## config.mk

```make
export PLATFORM = asap7
export DESIGN_NAME = pc_fetch
export DESIGN_NICKNAME = d
export VERILOG_FILES = /design/src/rtl/pc_fetch.sv
export SDC_FILE = /design/constraint.sdc
export NUM_CORES = 1
export LEC_CHECK = 0
export BUFFER_PORTS_ARGS = -buffer_cell BUFx2_ASAP7_75t_R
export CAP_MARGIN = 20
export CORE_MARGIN = 1.2
export CORE_UTILIZATION = 54
export CORNER = WC
export DETAILED_ROUTE_END_ITERATION = 12
export GPL_TIMING_DRIVEN = 0
export PLACE_DENSITY = 0.76
export SLEW_MARGIN = 20
export SYNTH_ARGS = -nofsm -noshare
export SYNTH_HDL_FRONTEND = slang
export SYNTH_SLANG_ARGS = --single-unit
```

## constraint.sdc

```tcl
# times in ps, capacitances in fF
create_clock -name CLK -period 1070 [get_ports CLK]
set_clock_uncertainty 15 [all_clocks]
set_input_delay 53.5 -clock CLK [delete_from_list [all_inputs] [get_ports CLK]]
set_output_delay 53.5 -clock CLK [all_outputs]
set_load 5 [all_outputs]
```

## src/rtl/pc_fetch.sv

```systemverilog
// Instruction-fetch stage: holds the fetch PC, requests words over req/ack and feeds decode.
// Redirects from EX squash the fetch buffer and any in-flight fetch; the delay slot survives.
module pc_fetch #(
    parameter logic [31:0] RESET_VECTOR = 32'hBFC00000,
    parameter logic [31:0] EXC_VECTOR   = 32'h80000180
) (
    input  logic        CLK,
    input  logic        RESET_N,
    input  logic [4:0]  PCsel,
    input  logic [31:0] PCoffset,
    input  logic [25:0] PCjump,
    input  logic [31:0] RegTarget,
    input  logic        EXvalid,
    input  logic        Stall,
    output logic        IReq,
    output logic [31:0] IAddr,
    input  logic        IAck,
    input  logic [31:0] IData,
    output logic [31:0] I1,
    output logic [31:0] PC1,
    output logic        V1,
    output logic [31:0] PC2
);

    typedef enum logic [1:0] {StIdle, StReq, StKill, StFull} state_e;

    state_e      state_q, state_d;
    logic [31:0] pcf_q, pcf_d;
    logic [31:0] kaddr_q, kaddr_d;
    logic [31:0] buf_instr_q, buf_instr_d;
    logic [31:0] buf_pc_q, buf_pc_d;
    logic [31:0] i1_q, i1_d;
    logic [31:0] pc1_q, pc1_d;
    logic        v1_q, v1_d;
    logic [31:0] pc2_q, pc2_d;

    logic        advance;
    logic        sel_onehot;
    logic        redirect;
    logic [31:0] p4;
    logic [31:0] target;
    logic [31:0] req_addr;
    logic        unused_bits;

    assign unused_bits = ^RegTarget[1:0];

    assign advance    = !Stall;
    assign sel_onehot = (PCsel != 5'd0) && ((PCsel & (PCsel - 5'd1)) == 5'd0);
    // Non-one-hot selects fall back to sequential fetch.
    assign redirect   = advance && EXvalid && sel_onehot && !PCsel[0];
    assign p4         = pc2_q + 32'd4;

    always_comb begin
        target = EXC_VECTOR;
        unique case (PCsel)
            5'b00010: target = p4 + PCoffset;
            5'b00100: target = {p4[31:28], PCjump, 2'b00};
            5'b01000: target = {RegTarget[31:2], 2'b00};
            default:  target = EXC_VECTOR;
        endcase
    end

    always_comb begin
        state_d     = state_q;
        pcf_d       = pcf_q;
        kaddr_d     = kaddr_q;
        buf_instr_d = buf_instr_q;
        buf_pc_d    = buf_pc_q;
        i1_d        = i1_q;
        pc1_d       = pc1_q;
        v1_d        = v1_q;
        pc2_d       = pc2_q;
        IReq        = 1'b0;
        req_addr    = pcf_q;

        // Bubble by default; overwritten below when a word is available.
        if (advance) begin
            pc2_d = pc1_q;
            v1_d  = 1'b0;
        end

        unique case (state_q)
            StIdle: begin
                state_d = StReq;
                if (redirect) pcf_d = target;
            end
            StReq: begin
                IReq     = 1'b1;
                req_addr = pcf_q;
                if (redirect) begin
                    pcf_d = target;
                    if (!IAck) begin
                        kaddr_d = pcf_q;
                        state_d = StKill;
                    end
                end else if (IAck) begin
                    pcf_d = pcf_q + 32'd4;
                    if (advance) begin
                        i1_d  = IData;
                        pc1_d = pcf_q;
                        v1_d  = 1'b1;
                    end else begin
                        buf_instr_d = IData;
                        buf_pc_d    = pcf_q;
                        state_d     = StFull;
                    end
                end
            end
            StKill: begin
                // Old request must complete before a new address may be presented.
                IReq     = 1'b1;
                req_addr = kaddr_q;
                if (redirect) pcf_d = target;
                if (IAck) state_d = StReq;
            end
            StFull: begin
                if (redirect) begin
                    pcf_d   = target;
                    state_d = StReq;
                end else if (advance) begin
                    i1_d    = buf_instr_q;
                    pc1_d   = buf_pc_q;
                    v1_d    = 1'b1;
                    state_d = StReq;
                end
            end
            default: state_d = StIdle;
        endcase
    end

    assign IAddr = {req_addr[31:2], 2'b00};
    assign I1    = i1_q;
    assign PC1   = pc1_q;
    assign V1    = v1_q;
    assign PC2   = pc2_q;

    always_ff @(posedge CLK) begin
        if (!RESET_N) begin
            state_q     <= StIdle;
            pcf_q       <= RESET_VECTOR;
            kaddr_q     <= RESET_VECTOR;
            buf_instr_q <= 32'd0;
            buf_pc_q    <= 32'd0;
            i1_q        <= 32'd0;
            pc1_q       <= 32'd0;
            v1_q        <= 1'b0;
            pc2_q       <= 32'd0;
        end else begin
            state_q     <= state_d;
            pcf_q       <= pcf_d;
            kaddr_q     <= kaddr_d;
            buf_instr_q <= buf_instr_d;
            buf_pc_q    <= buf_pc_d;
            i1_q        <= i1_d;
            pc1_q       <= pc1_d;
            v1_q        <= v1_d;
            pc2_q       <= pc2_d;
        end
    end

endmodule

```

## asap7_excerpts/config.mk

```make
# Some lines of asap7/config.mk
# The design's config.mk overrides what is set with ?=.
export DONT_USE_CELLS          = *x1p*_ASAP7* *xp*_ASAP7*
export DONT_USE_CELLS          += SDF* ICG*
export IO_PLACER_H             ?= M4
export IO_PLACER_V             ?= M5
export MIN_ROUTING_LAYER       ?= M2
export MIN_CLK_ROUTING_LAYER   ?= M4
export MAX_ROUTING_LAYER       ?= M7
```

## asap7_excerpts/tech.lef

```lef
# Some lines of asap7/lef/asap7_tech_1x_201209.lef
LAYER M2
  TYPE ROUTING ;
  DIRECTION HORIZONTAL ;
  WIDTH 0.018 ;
  PITCH 0.045 0.036 ;
END M2
LAYER M3
  TYPE ROUTING ;
  DIRECTION VERTICAL ;
  PITCH 0.036 ;
  WIDTH 0.018 ;
END M3
LAYER M4
  TYPE ROUTING ;
  DIRECTION HORIZONTAL ;
  PITCH 0.048 ;
  WIDTH 0.024 ;
END M4
LAYER M5
  TYPE ROUTING ;
  DIRECTION VERTICAL ;
  PITCH 0.048 ;
  WIDTH 0.024 ;
END M5
LAYER M6
  TYPE ROUTING ;
  DIRECTION HORIZONTAL ;
  PITCH 0.064 ;
  WIDTH 0.032 ;
END M6
LAYER M7
  TYPE ROUTING ;
  DIRECTION VERTICAL ;
  PITCH 0.064 ;
  WIDTH 0.032 ;
  TYPE ROUTING ;
  DIRECTION VERTICAL ;
END M7
# Some lines of asap7/lef/asap7sc7p5t_28_R_1x_220121a.lef
SITE asap7sc7p5t
  CLASS CORE ;
  SIZE 0.054 BY 0.270 ;
END asap7sc7p5t
```

## asap7_excerpts/setRC.tcl

```tcl
# Some lines of asap7/setRC.tcl
# Resistance in kohm and capacitance in fF, per um of wire. Final timing uses extracted values instead.
set_layer_rc -layer M2 -resistance 4.62311E-02 -capacitance 1.84542E-01
set_layer_rc -layer M3 -resistance 3.63251E-02 -capacitance 1.53955E-01
set_layer_rc -layer M4 -resistance 2.03083E-02 -capacitance 1.89434E-01
set_layer_rc -layer M5 -resistance 1.93005E-02 -capacitance 1.71593E-01
set_layer_rc -layer M6 -resistance 1.18619E-02 -capacitance 1.76146E-01
set_layer_rc -layer M7 -resistance 1.25311E-02 -capacitance 1.47030E-01
set_wire_rc -signal -resistance 3.23151E-02 -capacitance 1.73323E-01
set_wire_rc -clock -resistance 5.13971E-02 -capacitance 1.44549E-01
```

## asap7_excerpts/cells.lib

```liberty
/* Excerpt of the cell library that the flow read, with its values unchanged. Cells: for some kinds
   of gate, the type with the most total area after synthesis of run 1. It also covers part of the
   worst setup path after synthesis of run 1. Delay tables are given for some arcs of that path. All
   files have the units and conditions of the first. Everything else is left out. */
/* asap7/lib/NLDM/asap7sc7p5t_INVBUF_RVT_SS_nldm_220122.lib.gz */
library (asap7sc7p5t_INVBUF_RVT_SS_nldm_211120) {
  delay_model : table_lookup;
  capacitive_load_unit (1,ff);
  leakage_power_unit : "1pW";
  time_unit : "1ps";
  voltage_unit : "1V";
  nom_temperature : 100;
  nom_voltage : 0.63;
  operating_conditions (PVT_0P63V_100C) {
    process : 1;
    temperature : 100;
    voltage : 0.63;
  }
  lu_table_template (delay_template_7x7_x1) {
    variable_1 : input_net_transition;
    variable_2 : total_output_net_capacitance;
  }
  cell (BUFx2_ASAP7_75t_R) {
    area : 0.0729;
    leakage_power () {
      value : 1885.9;
    }
    pin (Y) {
      direction : output;
      function : "A";
      max_capacitance : 92.16;
    }
    pin (A) {
      direction : input;
      capacitance : 0.5065;
    }
  }
  cell (BUFx6f_ASAP7_75t_R) {
    area : 0.1458;
    pin (Y) {
      direction : output;
      function : "A";
      max_capacitance : 184.32;
      timing () {
        related_pin : "A";
        timing_sense : positive_unate;
        timing_type : combinational;
        cell_fall (delay_template_7x7_x1) {
          index_1 ("5, 10, 20, 40, 80, 160, 320");
          index_2 ("2.88, 5.76, 11.52, 23.04, 46.08, 92.16, 184.32");
          values ( \
            "23.4347, 26.8166, 32.4494, 42.4492, 61.4884, 99.0754, 174.014", \
            "25.3251, 28.6431, 34.2268, 44.2316, 63.2571, 100.827, 175.808", \
            "28.8082, 32.1925, 37.8381, 47.8333, 66.8814, 104.484, 179.415", \
            "35.6888, 39.0962, 44.7122, 54.6717, 73.7153, 111.175, 186.126", \
            "45.8207, 49.4843, 55.4354, 65.6246, 84.6795, 122.125, 197.015", \
            "59.1864, 63.2342, 69.599, 80.1976, 99.4632, 136.81, 211.456", \
            "76.2117, 80.7925, 87.8708, 99.0524, 118.571, 156.154, 230.7" \
          );
        }
      }
    }
    pin (A) {
      direction : input;
      capacitance : 1.11924;
    }
  }
}
/* asap7/lib/NLDM/asap7sc7p5t_OA_RVT_SS_nldm_211120.lib.gz */
library (asap7sc7p5t_OA_RVT_SS_nldm_211120) {
  lu_table_template (delay_template_7x7_x1) {
    variable_1 : input_net_transition;
    variable_2 : total_output_net_capacitance;
  }
  cell (OA211x2_ASAP7_75t_R) {
    area : 0.11664;
    leakage_power () {
      value : 2244.72;
    }
    pin (Y) {
      direction : output;
      function : "(A1 * B * C) + (A2 * B * C)";
      max_capacitance : 92.16;
    }
    pin (A1) {
      direction : input;
      capacitance : 0.452518;
    }
    pin (A2) {
      direction : input;
      capacitance : 0.481403;
    }
    pin (B) {
      direction : input;
      capacitance : 0.364942;
    }
    pin (C) {
      direction : input;
      capacitance : 0.375156;
    }
  }
  cell (OA31x2_ASAP7_75t_R) {
    area : 0.2187;
    pin (Y) {
      direction : output;
      function : "(A1 * B1) + (A2 * B1) + (A3 * B1)";
      max_capacitance : 92.16;
      timing () {
        related_pin : "A1";
        timing_sense : positive_unate;
        timing_type : combinational;
        cell_fall (delay_template_7x7_x1) {
          index_1 ("5, 10, 20, 40, 80, 160, 320");
          index_2 ("1.44, 2.88, 5.76, 11.52, 23.04, 46.08, 92.16");
          values ( \
            "37.2132, 42.6124, 51.4389, 66.665, 95.1293, 151.085, 262.643", \
            "38.4523, 43.871, 52.6922, 67.9193, 96.3862, 152.341, 263.893", \
            "40.4413, 45.8513, 54.667, 69.9122, 98.3851, 154.35, 265.907", \
            "43.9835, 49.3887, 58.1775, 73.4349, 101.895, 157.845, 269.401", \
            "49.2263, 54.8589, 63.8863, 79.3708, 107.877, 163.806, 275.364", \
            "55.7315, 61.7084, 71.2302, 87.1067, 116.019, 172.138, 283.64", \
            "62.8313, 69.4284, 79.6062, 96.1051, 125.487, 181.594, 293.367" \
          );
        }
      }
    }
    pin (A1) {
      direction : input;
      capacitance : 0.82115;
    }
    pin (A2) {
      direction : input;
      capacitance : 0.825409;
    }
    pin (A3) {
      direction : input;
      capacitance : 1.00409;
    }
    pin (B1) {
      direction : input;
      capacitance : 0.466158;
    }
  }
}
/* asap7/lib/NLDM/asap7sc7p5t_SEQ_RVT_SS_nldm_220123.lib */
library (asap7sc7p5t_SEQ_RVT_SS_nldm_220123) {
  cell (DFFHQNx1_ASAP7_75t_R) {
    area : 0.2916;
    leakage_power () {
      value : 3148.24;
    }
    pin (QN) {
      direction : output;
      function : "IQN";
      max_capacitance : 46.08;
    }
    pin (CLK) {
      direction : input;
      capacitance : 0.446638;
    }
    pin (D) {
      direction : input;
      capacitance : 0.524726;
    }
    ff (IQN,IQNN) {
      clocked_on : "CLK";
      next_state : "!D";
    }
  }
}
/* asap7/lib/NLDM/asap7sc7p5t_SIMPLE_RVT_SS_nldm_211120.lib.gz */
library (asap7sc7p5t_SIMPLE_RVT_SS_nldm_211120) {
  lu_table_template (delay_template_7x7_x1) {
    variable_1 : input_net_transition;
    variable_2 : total_output_net_capacitance;
  }
  cell (OR4x1_ASAP7_75t_R) {
    area : 0.10206;
    pin (Y) {
      direction : output;
      function : "(A) + (B) + (C) + (D)";
      max_capacitance : 46.08;
      timing () {
        related_pin : "C";
        timing_sense : positive_unate;
        timing_type : combinational;
        cell_fall (delay_template_7x7_x1) {
          index_1 ("5, 10, 20, 40, 80, 160, 320");
          index_2 ("0.72, 1.44, 2.88, 5.76, 11.52, 23.04, 46.08");
          values ( \
            "55.8305, 62.1563, 72.2673, 88.9718, 118.536, 174.891, 286.385", \
            "56.8317, 63.1459, 73.2411, 89.9646, 119.531, 175.885, 287.384", \
            "58.7006, 65.0076, 75.1061, 91.827, 121.428, 177.756, 289.253", \
            "62.1578, 68.4598, 78.5703, 95.2756, 124.853, 181.19, 292.716", \
            "68.5641, 74.97, 85.1382, 101.969, 131.607, 187.915, 299.43", \
            "77.4539, 84.1589, 94.863, 112.248, 142.525, 199.155, 310.546", \
            "92.0786, 99.2649, 110.555, 128.498, 159.276, 216.44, 328.729" \
          );
        }
      }
    }
    pin (A) {
      direction : input;
      capacitance : 0.553988;
    }
    pin (B) {
      direction : input;
      capacitance : 0.50988;
    }
    pin (C) {
      direction : input;
      capacitance : 0.505853;
    }
    pin (D) {
      direction : input;
      capacitance : 0.524946;
    }
  }
}
```

[Cells and area after synthesis of run 1, for the excerpt's cell types]
Instances and area
  DFFHQNx1: count 225, area 65.610 um2
  OA211x2: count 218, area 25.428 um2
  BUFx2: count 338, area 24.640 um2
  OR4x1: count 33, area 3.368 um2
  OA31x2: count 6, area 1.312 um2
  BUFx6f: count 2, area 0.292 um2
  other types (37): count 1258, area 119.614 um2
  total: count 2080, area 240.264 um2

[Slew, load and delay along the worst setup path after synthesis of run 1]
No wires, ideal clock.
Launch
  path kind: reg-to-reg
  clock arrival at the launching flip-flop: 0.0 ps
Arcs
  DFFHQNx1: timing arc CLK->QN, edges rise->fall, slew at the input 0.0 ps, load capacitance 1.12 fF, arc delay 71.7 ps, arrival at the output 71.7 ps
  BUFx6f: timing arc A->Y, edges fall->fall, slew at the input 35.8 ps, load capacitance 7.06 fF, arc delay 38.9 ps, arrival at the output 110.7 ps
  OR5x1: timing arc E->Y, edges fall->fall, slew at the input 19.6 ps, load capacitance 1.12 fF, arc delay 77.5 ps, arrival at the output 188.2 ps
  BUFx6f: timing arc A->Y, edges fall->fall, slew at the input 30.9 ps, load capacitance 6.64 fF, arc delay 36.8 ps, arrival at the output 225.0 ps
  OR4x1: timing arc C->Y, edges fall->fall, slew at the input 18.8 ps, load capacitance 3.52 fF, arc delay 78.6 ps, arrival at the output 303.6 ps
  OAI21x1: timing arc A2->Y, edges fall->rise, slew at the input 50.6 ps, load capacitance 3.85 fF, arc delay 46.5 ps, arrival at the output 350.0 ps
  AOI211x1: timing arc A1->Y, edges rise->fall, slew at the input 69.8 ps, load capacitance 2.84 fF, arc delay 56.1 ps, arrival at the output 406.1 ps
  OR2x2: timing arc A->Y, edges fall->fall, slew at the input 74.7 ps, load capacitance 0.45 fF, arc delay 47.3 ps, arrival at the output 453.5 ps
  AO221x1: timing arc C->Y, edges fall->fall, slew at the input 14.5 ps, load capacitance 1.53 fF, arc delay 52.9 ps, arrival at the output 506.3 ps
  OA211x2: timing arc A2->Y, edges fall->fall, slew at the input 27.3 ps, load capacitance 2.39 fF, arc delay 58.6 ps, arrival at the output 564.9 ps
  OA31x2: timing arc A1->Y, edges fall->fall, slew at the input 29.4 ps, load capacitance 1.37 fF, arc delay 41.8 ps, arrival at the output 606.7 ps
  XOR2x1: timing arc B->Y, edges fall->fall, slew at the input 20.2 ps, load capacitance 0.50 fF, arc delay 36.9 ps, arrival at the output 643.6 ps
  AO222x2: timing arc B1->Y, edges fall->fall, slew at the input 16.3 ps, load capacitance 0.42 fF, arc delay 60.8 ps, arrival at the output 704.5 ps
  AO32x1: timing arc B1->Y, edges fall->fall, slew at the input 19.8 ps, load capacitance 0.59 fF, arc delay 45.2 ps, arrival at the output 749.7 ps
  BUFx3: timing arc A->Y, edges fall->fall, slew at the input 17.4 ps, load capacitance 0.52 fF, arc delay 27.0 ps, arrival at the output 776.7 ps
End of the path
  arrival: 776.7 ps
  data required time: 1046.8 ps
  slack: 270.1 ps

==> results_dict.tcl, run 1 <==
set metrics [dict create \
    grt.overflow.total 0 \
    yosysTopAreaCell "DFFHQNx1" \
    fmax_mhz 1170 \
    powerDensity_nw_per_um2 1940 \
    rsz0062_at_grt "no" \
    total_power_uw 535 \
    relSlewSlack_pct 58.9 \
    grtUsageTotal_pct 13.6 \
    drcViolationCount 0 \
    critPathArrivalTime_ps 982 \
    design.die.area_um2 552 \
    cts_buffers 27 \
    finalSetupViolCount 0 \
    insertion_delay_ps 148 \
    finalNetCount 2583 \
    firstDrtPassIters 5 \
    post-route-min-period_ps 858 \
    crit_path_max_incr_delay_ps 84 \
    path_max_fanout 10 \
    detail_route.wl_per_cell_um 2.49 \
    grt_pass1_wl_mm 9.77 \
    die_width_um 23.5 \
    cp_cell_sequence "BUFx3 > OR5x1 > BUFx6f > OR4x1 > OAI21x1 > AOI211x1 > OR2x2 > AO221x1 > OA211x2 > OA31x2 > XOR2x1 > AO222x2 > AO32x1 > BUFx3" \
    crit_required_ps 1194 \
    ant_nets 0 \
    maxSlewViolCount 0 \
    clk_pin_slew_ps 24 \
    cts_buffer_depth 3 \
    final_common_cell "BUFx2" \
    synth_top_area_share_pct 27.3 \
    path_common_cell "BUFx3" \
    ctsResizeCount 0 \
    syn-instance-count 2080 \
    cts_tree "built" \
    fillCellCount 2336 \
    ys_warn_count 1 \
    dpl.hpwl_mm 5.10 \
    cts.sinks 225 \
    routabilityCongestion 0.612 \
    yosys_most_used_dff "DFFHQNx1" \
    cap_violations 0 \
    ys_types 43 \
    end_kind "flop" \
    peakVddDrop_v 0.000895 \
    io_buffers 254 \
    start_util_pct 55.0 \
    grt_pass1_vias 17985 \
    leakage_uw 3.66 \
    ios 262 \
    crit_type "flop to flop" \
    hold_violations 0 \
    drive_gt1_share_pct 49.9 \
    synth_async_sr_flop_share_pct 0 \
    root_buffer "BUFx4" \
    drt_wl_total_mm 6.54 \
    worst_pin_slew_ps 132 \
    yosysSeqAreaShare_pct 27.3 \
    num_rows 77 \
    whs_ps 7.57 \
    cts_max_level 1 \
    syn-cell-area_um2 240 \
    viasPerCell 7.77 \
    cp-start-kind "flop" \
    crit_path_top_delay_cell "OR4x1" \
    core_um2 437 \
    diodes 0 \
    synth_area_per_cell_um2 0.116 \
    yosys_register_bits 225 \
    grt_max_degree 13 \
    syn2layout_area_growth_pct 15.0 \
    final_cell_mix "682 x BUFx2, 237 x AO21x1, 225 x DFFHQNx1" \
    fin_crit_sh_pct 80.2 \
    vias 20368 \
    die_h_um 23.5 \
    fin_tns_setup_ps 0 \
    hold_class "input pin to flop" \
    drt_iter0_drc 459 \
    cts_setup_buffers 0 \
    status "finished clean" \
    synth_area_leaders "DFFHQNx1 27%, OA211x2 11%, BUFx2 10%" \
]
routing by layer:
layer | global-route usage [%] | wire (µm)
M4 | 3.59 | 867
M2 | 32.6 | 2410
M3 | 27.4 | 3080
M5 | 2.44 | 180
M6 | 0 | 0
M7 | 0 | 0
path summary, 6_finish.rpt:
check / slack (ps) / start / endpoint / depth (start not counted)
max: 212 / PC2[3] / pcf_q[30] / 14
min reg2reg: 85 / V1 / V1 / 3
min: 8 / IAck / state_q[0] / 4
max reg2reg: 212 / PC2[3] / pcf_q[30] / 14
timing repair:
item	4_1_cts	5_1_grt
hold endpoints to repair	67	2
endpoints found under the setup margin	0	0
hold buffers	84	2
layout make-up:
| type | instances | area, µm² | share of cell area (%) |
|---|---|---|---|
| buffer | 352 | 26.0 | 9.41 |
| clock buffer | 46 | 6.63 | 2.40 |
| clock inverter | 1 | 0.0729 | 0.0264 |
| inverter | 176 | 7.70 | 2.79 |
| multi-input combinational | 1326 | 141 | 51.0 |
| sequential | 225 | 65.6 | 23.7 |
| tap | 154 | 4.49 | 1.63 |
| tie | 2 | 0.0875 | 0.0317 |
| timing repair buffer | 340 | 24.8 | 8.97 |
through the flow:
stage	cell area [µm²]	cells	setup slack [ps]	utilization (%)
floorplan	240	2081	270	-
global placement	263	2489	224	60.3
detailed placement	263	2489	226	60.3
CTS	276	2620	213	63.2
global route	276	2622	191	63.3
finish	276	2622	212	63.3
synth_stat cells, types with 9 or more instances:
cell type	n
AND2x2	44
AND3x1	40
AND4x1	18
AO21x1	237
AO221x1	31
AO22x1	9
AO32x1	10
AOI211x1	10
AOI21x1	20
BUFx2	338
BUFx3	11
DFFHQNx1	225
INVx1	176
NAND2x1	214
NOR2x1	97
OA211x2	218
OA21x2	73
OAI21x1	27
OR2x2	35
OR3x1	53
OR4x1	33
OR5x1	12
XNOR2x2	71
XOR2x2	15
sequential cells by signal, summed over array words and instances, names as in the netlist:
register / cells
kaddr_q: 30
PC1: 32
state_q: 2
buf_instr_q: 32
buf_pc_q: 32
V1: 1
pcf_q: 32
I1: 32
PC2: 32
cells by family after synthesis:
kind of cell               Yosys count  synth area share (%)
other                                1                0.0182
xor gates and xnor gates            87                  5.81
adders and majority gates            8                 0.467
and+or+nand+nor                    565                  21.6
AOI/OAI and AO/OA                  666                  30.8
DFF                                225                  27.3
buffers and inverters              528                  14.0
critical path, delay by kind of cell, from the launching register on:
kind                      cells  cell delay [ps]
AOI/OAI and AO/OA             7              394
and+or+nand+nor               3              206
buffers and inverters         3              113
DFF                           1               82
xor gates and xnor gates      1               38
report_power, final:
group | total (µW) | internal, µW | switching [µW]
clock | 159 | 87.8 | 71.0
sequential | 219 | 211 | 7.42
combinational | 157 | 75.6 | 78.9
No activity file was read; power rests on OpenSTA's default activity.
==> run 2: changes to the inputs <==
--- a/config.mk
+++ b/config.mk
@@ -8,11 +8,11 @@
 export BUFFER_PORTS_ARGS = -buffer_cell BUFx2_ASAP7_75t_R
 export CAP_MARGIN = 20
 export CORE_MARGIN = 1.2
-export CORE_UTILIZATION = 54
+export CORE_UTILIZATION = 53
 export CORNER = WC
 export DETAILED_ROUTE_END_ITERATION = 12
 export GPL_TIMING_DRIVEN = 0
-export PLACE_DENSITY = 0.76
+export PLACE_DENSITY = 0.78
 export SLEW_MARGIN = 20
 export SYNTH_ARGS = -nofsm -noshare
 export SYNTH_HDL_FRONTEND = slang
==> constraint.sdc (replaced) <==
# times in ps, capacitances in fF
create_clock -name CLK -period 730 [get_ports CLK]
set_clock_uncertainty 15 [all_clocks]
set_input_delay 36.5 -clock CLK [delete_from_list [all_inputs] [get_ports CLK]]
set_output_delay 36.5 -clock CLK [all_outputs]
set_load 5 [all_outputs]
==> results_dict.tcl, run 2 (same netlist as run 1, synthesis figures left out) <==
set metrics [dict create \
    cap_violations 0 \
    post-route-min-period_ps 789 \
    insertion_delay_ps 149 \
    vias 21245 \
    io_buffers 254 \
    drcViolationCount 0 \
    crit_path_top_delay_cell "DFFHQNx1" \
    maxSlewViolCount 0 \
    hold_class "input pin to flop" \
    ios 262 \
    diodes 0 \
    rsz0062_at_grt "yes" \
    grt_pass1_vias 18998 \
    viasPerCell 7.69 \
    crit_buf_inv 3 \
    fin_tns_setup_ps -645 \
    grt.overflow.total 0 \
    final_common_cell "BUFx2" \
    crit_path_max_incr_delay_ps 87 \
    cts_tree "built" \
    cts_buffers 28 \
    detail_route.wl_per_cell_um 2.47 \
    dpl.hpwl_mm 5.13 \
    fin_ws_ps -59.2 \
    cts_max_level 1 \
    fin_crit_sh_pct 108 \
    num_rows 78 \
    syn2layout_area_growth_pct 19.9 \
    root_buffer "BUFx4" \
    grt_max_degree 14 \
    drive_gt1_share_pct 52.7 \
    worst_pin_slew_ps 135 \
    dp_slack_ps -112 \
    drt_wl_total_mm 6.82 \
    m3_length_mm 3.30 \
    finalSetupViolCount 18 \
    status "finished with violations" \
    peakVddDrop_v 0.00132 \
    start_util_pct 53.8 \
    wl_m4_um 967 \
    routabilityCongestion 0.611 \
    wl_m2_mm 2.37 \
    cp_cell_sequence "BUFx6f > OR5x1 > BUFx6f > OR4x1 > OA211x2 > AOI211x1 > BUFx3 > NOR2x2 > OA211x2 > AO21x2 > OA21x2 > AND4x1 > OR5x1 > OA21x2" \
    fmax_mhz 1270 \
    relSlewSlack_pct 57.9 \
    end_kind "flop" \
    grtUsageTotal_pct 13.9 \
    crit_type "flop to flop" \
    finalNetCount 2717 \
    ant_nets 0 \
    crit_required_ps 852 \
    critPathArrivalTime_ps 911 \
    violations "setup timing" \
    leakage_uw 3.89 \
    grt_pass1_wl_mm 10.2 \
    hold_violations 0 \
    powerDensity_nw_per_um2 2790 \
    cts_buffer_depth 3 \
    clk_pin_slew_ps 24 \
    core_um2 447 \
    crit_family "compound AO/OA/AOI/OAI gates" \
    die_width_um 23.7 \
    cts.sinks 225 \
    drt_iter0_drc 397 \
    design.die.area_um2 561 \
    final_cell_mix "795 x BUFx2, 236 x AO21x1, 225 x DFFHQNx1" \
    die_h_um 23.7 \
    firstDrtPassIters 4 \
    path_max_fanout 6 \
    cp-start-kind "flop" \
]
[run 2: cell types whose count changed in the layout (fill, tap and decap cells not counted), moves of 2 or more]
cell    before  now
OR3x2        0    2
BUFx6f       2   15
OR3x1       53   51
BUFx2      682  795
BUFx8       24   26
BUFx4f      15   12
BUFx3       11   21
[run 2: layout make-up]
cell class / count / area [µm²]
Inverter: 176 / 7.70
Tie cell: 2 / 0.0875
Multi-Input combinational cell: 1326 / 141
Fill cell: 2357 / 159
Clock inverter: 1 / 0.0729
Clock buffer: 50 / 7.04
Tap cell: 156 / 4.55
Sequential cell: 225 / 65.6
Timing Repair Buffer: 484 / 36.1
Buffer: 341 / 25.8
[run 2: per-layer routing]
metal / part of all wire, % / GRT usage [%]
M4: 14 / 3.72
M6: 0 / 0
M2: 35 / 32.5
M5: 2.8 / 2.40
M7: 0 / 0
M3: 48 / 28.9
[run 2: per-stage QoR]
step	area (µm²)	std cells	power (µW)	hold slack (ps)	utilization [%]
6_report	288	2761	804	2.82	64.5
3_3_place_gp	263	2491	549	83.0	58.9
3_5_place_dp	263	2491	551	83.3	58.9
2_1_floorplan	240	2081	503	75.6	-
4_1_cts	285	2720	798	0.200	63.8
5_1_grt	288	2761	824	-1.08	64.5
[run 2: what timing repair did]
action | CTS | global route
hold buffers | 126 | 31
setup buffers | 58 | 16
gates resized for setup | 45 | 12
pin swaps | 55 | 38
hold endpoints to repair | 87 | 43
endpoints found under the setup margin | 19 | 21
[run 2: power breakdown]
group / internal [µW] / leakage (µW) / switching (µW)
Combinational: 120 / 3.16 / 120
Clock: 137 / 0.127 / 104
Sequential: 309 / 0.609 / 10.9
[run 2: final timing paths]
path / startpoint / to / slack, ps / cells past startpoint
setup / recovery: PC2[3] / pcf_q[31] / -59 / 14
hold / removal: PCoffset[1] / pcf_q[1] / 3 / 6
setup reg to reg: PC2[3] / pcf_q[31] / -59 / 14
hold reg to reg: V1 / V1 / 84 / 3
[run 2: tightest hold or removal path, delay by kind of cell]
kind | cells | cell delay, ps
AND/OR/NAND/NOR | 2 | 55
buffers and inverters | 2 | 44
AO/OA/AOI/OAI | 1 | 26
adder cells (fa/ha/maj) | 1 | 25
==> run 3: changes to the inputs <==
--- a/config.mk
+++ b/config.mk
@@ -7,12 +7,12 @@
 export LEC_CHECK = 0
 export BUFFER_PORTS_ARGS = -buffer_cell BUFx2_ASAP7_75t_R
 export CAP_MARGIN = 20
-export CORE_MARGIN = 1.2
-export CORE_UTILIZATION = 53
+export CORE_MARGIN = 1
+export CORE_UTILIZATION = 50
 export CORNER = WC
 export DETAILED_ROUTE_END_ITERATION = 12
 export GPL_TIMING_DRIVEN = 0
-export PLACE_DENSITY = 0.78
+export PLACE_DENSITY = 0.74
 export SLEW_MARGIN = 20
 export SYNTH_ARGS = -nofsm -noshare
 export SYNTH_HDL_FRONTEND = slang
==> results_dict.tcl, run 3 (same netlist as run 1, synthesis figures left out) <==
set metrics [dict create \
    status "finished with violations" \
    violations "setup timing" \
    root_buffer "BUFx8" \
    critPathArrivalTime_ps 889 \
    cts.sinks 225 \
    peakVddDrop_v 0.00171 \
    viasPerCell 7.78 \
    drt_iter0_drc 441 \
    hold_class "input pin to flop" \
    fin_crit_sh_pct 109 \
    grt.overflow.total 0 \
    rsz0062_at_grt "yes" \
    fin_ws_ps -64.8 \
    worst_pin_slew_ps 134 \
    reg2reg_slack_ps -65 \
    timing.rr.start "PC2[3]" \
    routabilityCongestion 0.586 \
    num_rows 80 \
    r2r_cells 14 \
    fmax_mhz 1260 \
    crit_buf_inv 3 \
    hold_violations 0 \
    io_buffers 254 \
    ios 262 \
    crit_required_ps 824 \
    crit_path_max_incr_delay_ps 88 \
    maxSlewViolCount 0 \
    cp_cell_sequence "BUFx6f > OR5x1 > BUFx6f > OR3x1 > BUFx3 > OA21x2 > OA211x2 > OR2x2 > OA211x2 > AO21x2 > OA21x2 > AND4x1 > OR5x1 > OA21x2" \
    drcViolationCount 0 \
    fin_tns_setup_ps -477 \
    grt_pass1_wl_mm 9.73 \
    cts_buffers 15 \
    detail_route.wl_per_cell_um 2.51 \
    crit_family "compound AO/OA/AOI/OAI gates" \
    design.die.area_um2 572 \
    dpl.hpwl_mm 5.12 \
    die_width_um 23.9 \
    fin_util_pct 59.2 \
    clk_pin_slew_ps 23 \
    leakage_uw 3.78 \
    final_cells 2624 \
    cp-start-kind "flop" \
    post-route-min-period_ps 795 \
    crit_path_top_delay_cell "DFFHQNx1" \
    diodes 0 \
    vias 20422 \
    firstDrtPassIters 4 \
    powerDensity_nw_per_um2 2800 \
    drive_gt1_share_pct 50.4 \
    finalNetCount 2589 \
    cts_tree "built" \
    grtUsageTotal_pct 13.3 \
    relSlewSlack_pct 58.2 \
    timing.rr.end "pcf_q[31]" \
    worstHoldStart "IData[23]" \
    path_common_cell "OA21x2" \
    ant_nets 0 \
    final_common_cell "BUFx2" \
    path_max_fanout 7 \
    whs_path_depth 4 \
    syn2layout_area_growth_pct 16.4 \
    crit_type "flop to flop" \
    start_util_pct 50.9 \
    cts_buffer_depth 3 \
    finalSetupViolCount 18 \
    grt_max_degree 23 \
    grt_pass1_vias 18111 \
    final_cell_mix "673 x BUFx2, 234 x AO21x1, 225 x DFFHQNx1" \
    place_inst 2495 \
    insertion_delay_ps 120 \
    cap_violations 0 \
    drt_wl_total_mm 6.59 \
    core_um2 472 \
    whs_endpoint "buf_instr_q[23]" \
    cts_max_level 1 \
    whs_ps 6.51 \
    fillCellCount 2489 \
    end_kind "flop" \
    die_h_um 23.9 \
]
-- run 3: how the worst max path moves through the flow --
stage,from,to,slack [ps],cells past startpoint
after detailed placement,PC2[3],pcf_q[30],-115,14
after CTS,PC2[3],pcf_q[31],-62,14
after global routing,PC2[3],pcf_q[31],-69,14
final,PC2[3],pcf_q[31],-65,14
after floorplan,PC2[6],pcf_q[30],-69,14
after global placement,PC2[3],pcf_q[30],-111,14
-- run 3: stage by stage --
stage          worst slack, ps  power (µW)  instance area (µm²)
6_report                 -64.8         782                  280
5_1_grt                  -69.2         802                  280
4_1_cts                  -62.2         782                  278
3_5_place_dp              -115         551                  264
3_3_place_gp              -111         550                  264
2_1_floorplan            -69.4         503                  240
-- run 3: metal layers --
metal | track usage, % | routed length, µm | up-vias
M7 | 0 | 0 | -
M6 | 0 | 1 | 0
M5 | 1.93 | 167 | 2
M4 | 3.90 | 871 | 163
M3 | 27.7 | 3170 | 1449
M2 | 31.1 | 2390 | 11045
M1 | - | - | 7763
-- run 3: final cells by class --
| cell class | count | area [µm²] | share of cell area [%] |
|---|---|---|---|
| plain buffers | 342 | 26.0 | 9.30 |
| clock buffers | 21 | 5.29 | 1.89 |
| flip-flops and latches | 225 | 65.6 | 23.5 |
| multi-input cells | 1326 | 142 | 50.7 |
| tie cells | 2 | 0.0875 | 0.0313 |
| well taps | 160 | 4.67 | 1.67 |
| clock inverters | 4 | 0.700 | 0.250 |
| inverters | 176 | 7.70 | 2.75 |
| repair buffers | 368 | 27.7 | 9.91 |
-- run 3: worst min-delay path: cells and delay by family --
| family | cells | cell delay (ps) |
|---|---|---|
| buf+inv | 3 | 79 |
| compound gates | 1 | 46 |
-- run 3: timing repair --
item / CTS / global route
resized for setup: 50 / 16
pin swaps: 59 / 54
hold buffers: 38 / 5
endpoints found under the hold margin: 38 / 4
endpoints found under the setup margin: 19 / 20
setup buffers: 58 / 17
-- run 3: power by group --
group	total (µW)	internal, µW	switching [µW]
registers	320	309	10.6
clock network	228	121	107
logic	234	113	118
total	782	543	235
